==> config.mk <==
export PLATFORM = ihp-sg13g2
export DESIGN_NAME = key_debounce
export DESIGN_NICKNAME = d
export VERILOG_FILES = /design/src/rtl/key_debounce.sv
export SDC_FILE = /design/constraint.sdc
export NUM_CORES = 1
export LEC_CHECK = 0
export BUFFER_PORTS_ARGS = -buffer_cell sg13g2_buf_2
export CORE_MARGIN = 17
export CORE_UTILIZATION = 61
export CTS_BUF_LIST = sg13g2_buf_16
export DETAILED_ROUTE_END_ITERATION = 16
export GPL_TIMING_DRIVEN = 0
export HOLD_SLACK_MARGIN = 0.1
export PLACE_DENSITY = 0.92
export SLEW_MARGIN = 20
export SYNTH_ARGS = -nofsm -noshare
export SYNTH_HDL_FRONTEND = slang
export SYNTH_SLANG_ARGS = --single-unit
==> constraint.sdc <==
create_clock -name sys_clk -period 1.8 [get_ports sys_clk]
set_clock_uncertainty 0.2 [all_clocks]
set_input_delay 0 -clock sys_clk [delete_from_list [all_inputs] [get_ports sys_clk]]
set_output_delay 0 -clock sys_clk [all_outputs]
set_load 0.005 [all_outputs]
==> src/rtl/key_debounce.sv <==
// Purpose: synchronize and debounce active-low push-buttons into clean levels and press/release/long-press strobes.
// Latency: key_press/key_state follow a stable input by CNT_MAX+3 edges counting the first sampling edge; key_release likewise.
// Backpressure: none; free-running pipeline, each strobe is a single-cycle pulse that is never held or retried.
module key_debounce #(
  parameter int          KEY_W    = 2,
  parameter logic [24:0] CNT_MAX  = 25'd1_000_000,
  parameter logic [25:0] LONG_MAX = 26'd50_000_000
) (
  input  logic             sys_clk,
  input  logic             sys_rst,
  input  logic [KEY_W-1:0] key_in,
  output logic [KEY_W-1:0] key_state,
  output logic [KEY_W-1:0] key_press,
  output logic [KEY_W-1:0] key_release,
  output logic [KEY_W-1:0] key_long
);

  // Terminal counts; both parameters are at least 2 so these never wrap.
  localparam logic [24:0] CNT_LAST  = CNT_MAX - 25'd1;
  localparam logic [25:0] LONG_LAST = LONG_MAX - 26'd1;

  typedef enum logic [1:0] {
    IDLE       = 2'd0,
    PRESS_FILT = 2'd1,
    DOWN       = 2'd2,
    REL_FILT   = 2'd3
  } state_t;

  // One fully independent channel per key; nothing is shared between keys.
  for (genvar k = 0; k < KEY_W; k++) begin : g_key

    // Two-flop synchronizer; both stages idle at 1 (released pin level).
    logic sync1_q, sync1_d;
    logic sync2_q, sync2_d;
    logic ks;

    // Channel FSM and counters.
    state_t      state_q, state_d;
    logic [24:0] cnt_q, cnt_d;
    logic [25:0] hcnt_q, hcnt_d;

    // Registered outputs.
    logic level_q, level_d;
    logic press_q, press_d;
    logic rel_q, rel_d;
    logic long_q, long_d;

    // Synchronizer next values: shift the raw pin through two stages.
    always_comb begin
      sync1_d = key_in[k];
      sync2_d = sync1_q;
    end

    assign ks = sync2_q;

    // Synchronizer registers, reset to the released level.
    always_ff @(posedge sys_clk or negedge sys_rst) begin
      if (!sys_rst) begin
        sync1_q <= 1'b1;
        sync2_q <= 1'b1;
      end else begin
        sync1_q <= sync1_d;
        sync2_q <= sync2_d;
      end
    end

    // Next-state and output logic; strobes default low so they last one cycle.
    always_comb begin
      state_d = state_q;
      cnt_d   = cnt_q;
      hcnt_d  = hcnt_q;
      level_d = level_q;
      press_d = 1'b0;
      rel_d   = 1'b0;
      long_d  = 1'b0;

      case (state_q)
        IDLE: begin
          if (!ks) begin
            state_d = PRESS_FILT;
            cnt_d   = 25'd0;
          end
        end

        PRESS_FILT: begin
          if (ks) begin
            // Input bounced back before the window closed: discard silently.
            state_d = IDLE;
          end else if (cnt_q == CNT_LAST) begin
            state_d = DOWN;
            level_d = 1'b1;
            press_d = 1'b1;
            hcnt_d  = 26'd0;
          end else begin
            cnt_d = cnt_q + 25'd1;
          end
        end

        DOWN: begin
          if (ks) begin
            state_d = REL_FILT;
            cnt_d   = 25'd0;
          end else if (hcnt_q == LONG_LAST) begin
            // Park at LONG_MAX so the long strobe fires once per press.
            long_d = 1'b1;
            hcnt_d = LONG_MAX;
          end else if (hcnt_q < LONG_LAST) begin
            hcnt_d = hcnt_q + 26'd1;
          end
        end

        REL_FILT: begin
          if (!ks) begin
            // Release glitch: resume the press with the hold count untouched.
            state_d = DOWN;
          end else if (cnt_q == CNT_LAST) begin
            state_d = IDLE;
            level_d = 1'b0;
            rel_d   = 1'b1;
          end else begin
            cnt_d = cnt_q + 25'd1;
          end
        end

        default: begin
          state_d = IDLE;
        end
      endcase
    end

    // FSM, counter and output registers; reset clears every output at once.
    always_ff @(posedge sys_clk or negedge sys_rst) begin
      if (!sys_rst) begin
        state_q <= IDLE;
        cnt_q   <= 25'd0;
        hcnt_q  <= 26'd0;
        level_q <= 1'b0;
        press_q <= 1'b0;
        rel_q   <= 1'b0;
        long_q  <= 1'b0;
      end else begin
        state_q <= state_d;
        cnt_q   <= cnt_d;
        hcnt_q  <= hcnt_d;
        level_q <= level_d;
        press_q <= press_d;
        rel_q   <= rel_d;
        long_q  <= long_d;
      end
    end

    assign key_state[k]   = level_q;
    assign key_press[k]   = press_q;
    assign key_release[k] = rel_q;
    assign key_long[k]    = long_q;

  end : g_key

endmodule

Word level (Yosys, flattened, before mapping)
Index checks and enable logic that the tools add are counted.
Storage, ports and cells
  bits in registers: 118
  logic and storage cells: 132
  input port bits: 4
Operators by class
  $add $sub $neg: 4
  equality and inequality tests: 30
  reductions and logical operators: 14
  mux-type cells: 64
  order comparisons: 2
Operator list (count)
  two-way mux 26 bit: 10
  two-way mux 25 bit: 10
  one-hot mux 25 bit (4 select lines): 2
  one-hot mux 26 bit (2 select lines): 2
  adder 26 x 1 -> 26 bit, second input constant: 2
  equality test 26 bit, second input constant: 2
  less-than comparator 26 bit, second input constant: 2
  adder 25 x 1 -> 25 bit, second input constant: 2
  equality test 25 x 20 -> 1 bit, second input constant: 2
  inequality test 2 bit, second input constant: 14
  two-way mux 1 bit: 24
  two-way mux 2 bit: 12
  AND reduction 5 bit: 4
  inequality test 3 bit, second input constant: 6
  one-hot mux 2 bit (4 select lines): 2
  AND reduction 4 bit: 4
  equality test 2 bit, second input constant: 4
  nonzero test 2 bit: 4
  equality test 2 x 1 -> 1 bit, second input constant: 2
  zero test 2 bit: 2
  one-hot mux 1 bit (2 select lines): 2

Longest topological paths before layout
  word-level depth: 5
  mapped depth: 10
  depth with buffers taken out: 7

Worst setup path before layout
No wires, ideal clock.
  path kind: reg2reg
  start point: register g_key[0].hcnt_q[0]
  end point: register g_key[0].hcnt_q[5]
  data arrival time: 1.336 ns
  slack: 0.143 ns
  period minus slack after synthesis: 1.657 ns
  path buffers: 2
  cell stages (with the launch flop): 9
  path through: dfrbpq_1 -> buf_8 -> nand4_1 -> or2_1 -> nor4_2 -> or4_1 -> buf_4 -> and4_1 -> mux2_1
On the way
  cells in the longest elaborated chain, start to end: 5
  elaborated cells between the ends (all ways): 9
  those cells by class: 1 x add/sub; 1 x order compare; 2 x eq/ne; 4 x mux; 1 x reduce/logical
Ends and longest elaborated chain
  from (decl): RTL line 40  | logic [25:0] hcnt_q, hcnt_d;
  from (signal assigned): RTL line 144  | hcnt_q <= hcnt_d;
  adder 26 x 1 -> 26 bit: RTL line 108  | hcnt_d = hcnt_q + 26'd1;
  two-way mux 26 bit: RTL line 107  | end else if (hcnt_q < LONG_LAST) begin
  two-way mux 26 bit: RTL line 103  | end else if (hcnt_q == LONG_LAST) begin
  two-way mux 26 bit: RTL line 100  | if (ks) begin
  one-hot mux 26 bit (2 select lines): RTL line 77  | case (state_q)
Several ways; a longest one is shown, not always the timed one. The select of a mux whose other input is x is not followed.
A chain may end at the register's enable or synchronous reset.

Worst setup path in the final report
  start point: register g_key[1].cnt_q[3]
  end point: register g_key[1].cnt_q[9]
On the way
  cells in the longest elaborated chain, start to end: 4
  elaborated cells between the ends (all ways): 6
  those cells by class: 1 x add/sub; 1 x eq/ne; 4 x mux
Ends and longest elaborated chain
  from (decl): RTL line 39  | logic [24:0] cnt_q, cnt_d;
  from (signal assigned): RTL line 143  | cnt_q <= cnt_d;
  adder 25 x 1 -> 25 bit / equality test 25 x 20 -> 1 bit (equally long branches)
  two-way mux 25 bit *: RTL line 89, 116
  two-way mux 25 bit, on equally long branches: RTL line 113, 86
  one-hot mux 25 bit (4 select lines) *: RTL line 77
Every way passes the cells marked *; elsewhere a longest branch is shown, timed or not. The select of a mux whose other input is x is not followed.

==> impl_metrics.prom <==
# TYPE chip_impl_metric gauge
chip_impl_metric{name="post-place-ws",unit="ns"} -0.367
chip_impl_metric{name="mappedNetlistNets",unit=""} 780
chip_impl_info{name="timing_worst_setup_path_type",value="register to register"} 1
chip_impl_info{name="rr_endpoint",value="g_key[1].cnt_q[9]$_DFFE_PN0P_"} 1
chip_impl_metric{name="cts_buffer_count",unit=""} 49
chip_impl_info{name="timing.critical_path.slowest_stage_cell",value="sg13g2_dfrbpq_1"} 1
chip_impl_metric{name="detail_route.drc_violations",unit=""} 0
chip_impl_metric{name="initial_utilization",unit="%"} 62.8
chip_impl_metric{name="critical_path_arrival",unit="ns"} 1.91
chip_impl_metric{name="routedWlPerCell",unit="µm"} 34.4
chip_impl_info{name="timing.rr.start",value="g_key[1].cnt_q[3]$_DFFE_PN0P_"} 1
chip_impl_metric{name="setup_viol_count_final",unit=""} 67
chip_impl_metric{name="placeable_core_region",unit="µm²"} 20000
chip_impl_metric{name="synth.yosys.seq_area_share",unit="%"} 46.0
chip_impl_metric{name="antenna_left",unit=""} 0
chip_impl_metric{name="max-slew-margin-rel",unit="%"} 87.1
chip_impl_info{name="layout_common_cells",value="sg13g2_buf_1, sg13g2_dfrbpq_1, sg13g2_o21ai_1"} 1
chip_impl_metric{name="postRouteWirelength",unit="µm"} 35000
chip_impl_metric{name="irDropWorstVdd",unit="V"} 0.00934
chip_impl_info{name="status",value="finished with violations"} 1
chip_impl_metric{name="place.port_buffers",unit=""} 11
chip_impl_metric{name="finalWeightedCongestion",unit=""} 0.469
chip_impl_metric{name="routed_via_density",unit=""} 7.62
chip_impl_metric{name="crit_path_max_incr_delay",unit="ns"} 0.25
chip_impl_info{name="critPathLaunchType",value="register"} 1
chip_impl_info{name="min-delay-path-class",value="register to register"} 1
chip_impl_metric{name="max_cap_violations",unit=""} 0
chip_impl_metric{name="clkSinkCount",unit=""} 118
chip_impl_metric{name="core.rowCount",unit=""} 37
chip_impl_metric{name="avgSynthCellArea",unit="µm²"} 16.2
chip_impl_metric{name="area_share_of_the_largest_cell_type_after_synthesis",unit="%"} 46.0
chip_impl_metric{name="die_x",unit="µm"} 178
chip_impl_metric{name="fmax",unit="GHz"} 0.504
chip_impl_metric{name="worstSkewPairLatency",unit="ns"} 0.29
chip_impl_info{name="worstHoldStart",value="g_key[0].level_q$_DFFE_PN0P_"} 1
chip_impl_metric{name="timing.critical_path.buf_inv",unit=""} 4
chip_impl_metric{name="mappedNetlistArea",unit="µm²"} 12600
chip_impl_metric{name="layout_setup_ws",unit="ns"} -0.185
chip_impl_info{name="synth_top_cells_by_area",value="sg13g2_dfrbpq_1, sg13g2_o21ai_1, sg13g2_nor2_1"} 1
chip_impl_info{name="whs_endpoint",value="g_key[0].level_q$_DFFE_PN0P_"} 1
chip_impl_info{name="netlist.top_cell.by_area",value="sg13g2_dfrbpq_1"} 1
chip_impl_metric{name="share_of_the_cycle_needed_by_the_critical_path_after_routing",unit="%"} 110
chip_impl_metric{name="cts-htree-levels",unit=""} 5
chip_impl_metric{name="setup_total_negative_slack",unit="ns"} -4.90
chip_impl_metric{name="power_per_cell_area",unit="nW/µm²"} 526
chip_impl_info{name="predominant_post_synthesis_flop_cell",value="sg13g2_dfrbpq_1"} 1
chip_impl_metric{name="yosys_warnings",unit=""} 1
chip_impl_metric{name="pins_over_their_fanout_limit",unit=""} 1
chip_impl_metric{name="design.final.nets",unit=""} 1012
chip_impl_info{name="setup_repair_after_global_routing_missed_its_margin",value="true"} 1
chip_impl_info{name="final_common_cell",value="sg13g2_buf_1"} 1
chip_impl_metric{name="period_minus_slack",unit="ns"} 1.98
chip_impl_metric{name="via_count_of_the_first_global_routing_pass",unit=""} 6597
chip_impl_metric{name="final_global_route_overflow_total",unit=""} 0
chip_impl_metric{name="r2r_cells",unit=""} 10
chip_impl_metric{name="synth_cell_type_count",unit=""} 33
chip_impl_metric{name="leakagePower",unit="nW"} 366
chip_impl_metric{name="die_height",unit="µm"} 178
chip_impl_metric{name="route.vias.total",unit=""} 7746
chip_impl_metric{name="critical_path.max_fanout",unit=""} 5
chip_impl_metric{name="num_antenna_cells",unit=""} 0
chip_impl_metric{name="finalHoldViolations",unit=""} 0
chip_impl_metric{name="metal4_wirelength",unit="µm"} 5020
chip_impl_metric{name="grt_start_max_net_pins",unit=""} 17
chip_impl_metric{name="ctsLongestPathBuffers",unit=""} 3
chip_impl_metric{name="post_dp_cell_area",unit="µm²"} 13100
chip_impl_metric{name="top_level_ports",unit=""} 12
chip_impl_metric{name="detailedRoute.firstPassIterationCount",unit=""} 5
chip_impl_info{name="tritoncts",value="done"} 1
chip_impl_metric{name="route.layer.metal2.wl",unit="µm"} 17300
chip_impl_metric{name="grt_pass1_wl",unit="µm"} 45300
chip_impl_metric{name="reg2reg_setup_slack",unit="ns"} -0.18
chip_impl_metric{name="syn2layout_area_growth",unit="%"} 38.7
chip_impl_metric{name="dieArea",unit="µm²"} 31500
chip_impl_info{name="crit_path_end_kind",value="register"} 1
chip_impl_metric{name="timing.hold.worst_path_depth",unit=""} 2
chip_impl_metric{name="tap-cell-count",unit=""} 0
chip_impl_info{name="timing.critical_path.max_delay_family",value="simple AND/OR/NAND/NOR gates"} 1
chip_impl_info{name="violations",value="max-fanout violations, negative setup slack"} 1
chip_impl_metric{name="drt-initial-drc-count",unit=""} 1016
chip_impl_metric{name="dp_hpwl",unit="µm"} 15700
chip_impl_metric{name="post_route_cells_drive_above_1_share",unit="%"} 25.0
chip_impl_metric{name="metal3RoutedLength",unit="µm"} 12600
chip_impl_metric{name="worst-endpoint-required",unit="ns"} 1.73
chip_impl_metric{name="final_cell_area",unit="µm²"} 17400
chip_impl_info{name="root_buffer",value="sg13g2_buf_16"} 1
chip_impl_metric{name="grt_usage",unit="%"} 12.5
chip_impl_metric{name="grt_antenna_before_repair",unit=""} 0
chip_impl_metric{name="worstMarginPinSlew",unit="ns"} 0.322
chip_impl_metric{name="fin_worst_hold_slack",unit="ns"} 0.135
chip_impl_metric{name="nFillCells",unit=""} 520
chip_impl_metric{name="path_clk_slew",unit="ns"} 0.02
chip_impl_metric{name="synthCells",unit=""} 776
chip_impl_metric{name="finalMaxSlewViolations",unit=""} 0
chip_impl_metric{name="yosys_register_bits",unit=""} 118
chip_impl_info{name="crit_path_cell_trace",value="nand4_1 -> buf_2 -> nor2_2 -> buf_1 -> buf_2 -> buf_1 -> nand4_1 -> nor4_1 -> a21oi_1 -> o21ai_1"} 1
[area by class of cell]
class | count | area (µm²) | area share, %
buffer | 59 | 829 | 4.76
clock buffer | 49 | 2220 | 12.8
clock inverter | 10 | 54.4 | 0.312
inverter | 26 | 149 | 0.854
multi-input combinational | 559 | 6180 | 35.5
sequential | 118 | 5820 | 33.4
timing repair buffer | 195 | 2170 | 12.5
[worst register-to-register path, stage delays in order (launching register included)]
cell and delay, ns:
sg13g2_dfrbpq_1 0.25, sg13g2_nand4_1 0.23, sg13g2_buf_2 0.15, sg13g2_nor2_2 0.07, sg13g2_buf_1 0.08, sg13g2_buf_2 0.09
sg13g2_buf_1 0.07, sg13g2_nand4_1 0.23, sg13g2_nor4_1 0.21, sg13g2_a21oi_1 0.08, sg13g2_o21ai_1 0.16
[state kept, by name, indices dropped and copies added, names as in the netlist]
register / flops
g_key.long_q: 2
g_key.rel_q: 2
g_key.press_q: 2
g_key.state_q: 4
g_key.sync1_q: 2
g_key.hcnt_q: 52
g_key.cnt_q: 50
g_key.level_q: 2
g_key.ks: 2
[worst max path at each step]
stage | start | endpoint | slack [ns] | cells past startpoint
2_1_floorplan | g_key[0].hcnt_q[0]$_DFFE_PN0P_ | g_key[0].hcnt_q[5]$_DFFE_PN0P_ | 0.14 | 8
3_3_place_gp | sys_rst | g_key[0].cnt_q[13]$_DFFE_PN0P_ | -0.08 | 1
3_5_place_dp | g_key[1].state_q[0]$_DFFE_PN0P_ | g_key[1].hcnt_q[3]$_DFFE_PN0P_ | -0.37 | 13
4_1_cts | g_key[0].hcnt_q[15]$_DFFE_PN0P_ | g_key[0].long_q$_DFF_PN0_ | -0.05 | 16
5_1_grt | g_key[1].cnt_q[3]$_DFFE_PN0P_ | g_key[1].cnt_q[9]$_DFFE_PN0P_ | -0.27 | 10
6_report | g_key[1].cnt_q[3]$_DFFE_PN0P_ | g_key[1].cnt_q[9]$_DFFE_PN0P_ | -0.18 | 10
[cell usage after synthesis, types with 19 or more instances]
master	number
sg13g2_a21oi_1	45
sg13g2_and2_1	24
sg13g2_buf_1	37
sg13g2_buf_2	19
sg13g2_dfrbpq_1	118
sg13g2_inv_1	25
sg13g2_mux2_1	20
sg13g2_nand2_1	50
sg13g2_nand3_1	45
sg13g2_nand4_1	29
sg13g2_nor2_1	64
sg13g2_nor3_1	21
sg13g2_nor4_1	27
sg13g2_o21ai_1	69
sg13g2_or3_1	31
[metal layers]
| layer | vias up | track usage (%) | part of all wire (%) |
|---|---|---|---|
| Metal5 | - | 0 | 0.30 |
| Metal4 | 14 | 1.76 | 14 |
| Metal3 | 762 | 15.5 | 36 |
| Metal2 | 3664 | 35.1 | 49 |
| Metal1 | 3306 | - | - |
[per-stage QoR]
stage / cells / total power [mW] / util, %
floorplan: 776 / 3.75 / -
detailed placement: 840 / 3.83 / 65.2
finish: 1016 / 9.17 / 87.1
CTS: 957 / 9.07 / 80.1
global route: 1016 / 9.32 / 87.1
global placement: 787 / 3.81 / 63.3
[report_power, final]
| group | switching, mW | internal [mW] |
|---|---|---|
| clock network | 1.34 | 3.95 |
| registers | 0.0401 | 3.62 |
| logic | 0.126 | 0.0886 |
[cells by family (layout without fill, tap and decap cells)]
group                     count (synthesis)  in the layout  share of synthesized area, %
buffers and inverters                    99            339                          7.19
and+or+nand+nor                         381            381                          30.7
AOI/OAI and AO/OA                       124            124                          9.30
xor gates and xnor gates                 34             34                          3.93
muxes                                    20             20                          2.89
DFF                                     118            118                          46.0
[timing repair]
| action | 4_1_cts | 5_1_grt |
|---|---|---|
| gates resized for setup | 51 | 140 |
| hold endpoints to repair | 8 | 0 |
| pin swaps | 34 | 100 |
| hold buffers | 7 | 0 |
| endpoints found under the setup margin | 76 | 91 |
| setup buffers | 60 | 74 |
Note: power is estimated with default switching activity, not from simulation.
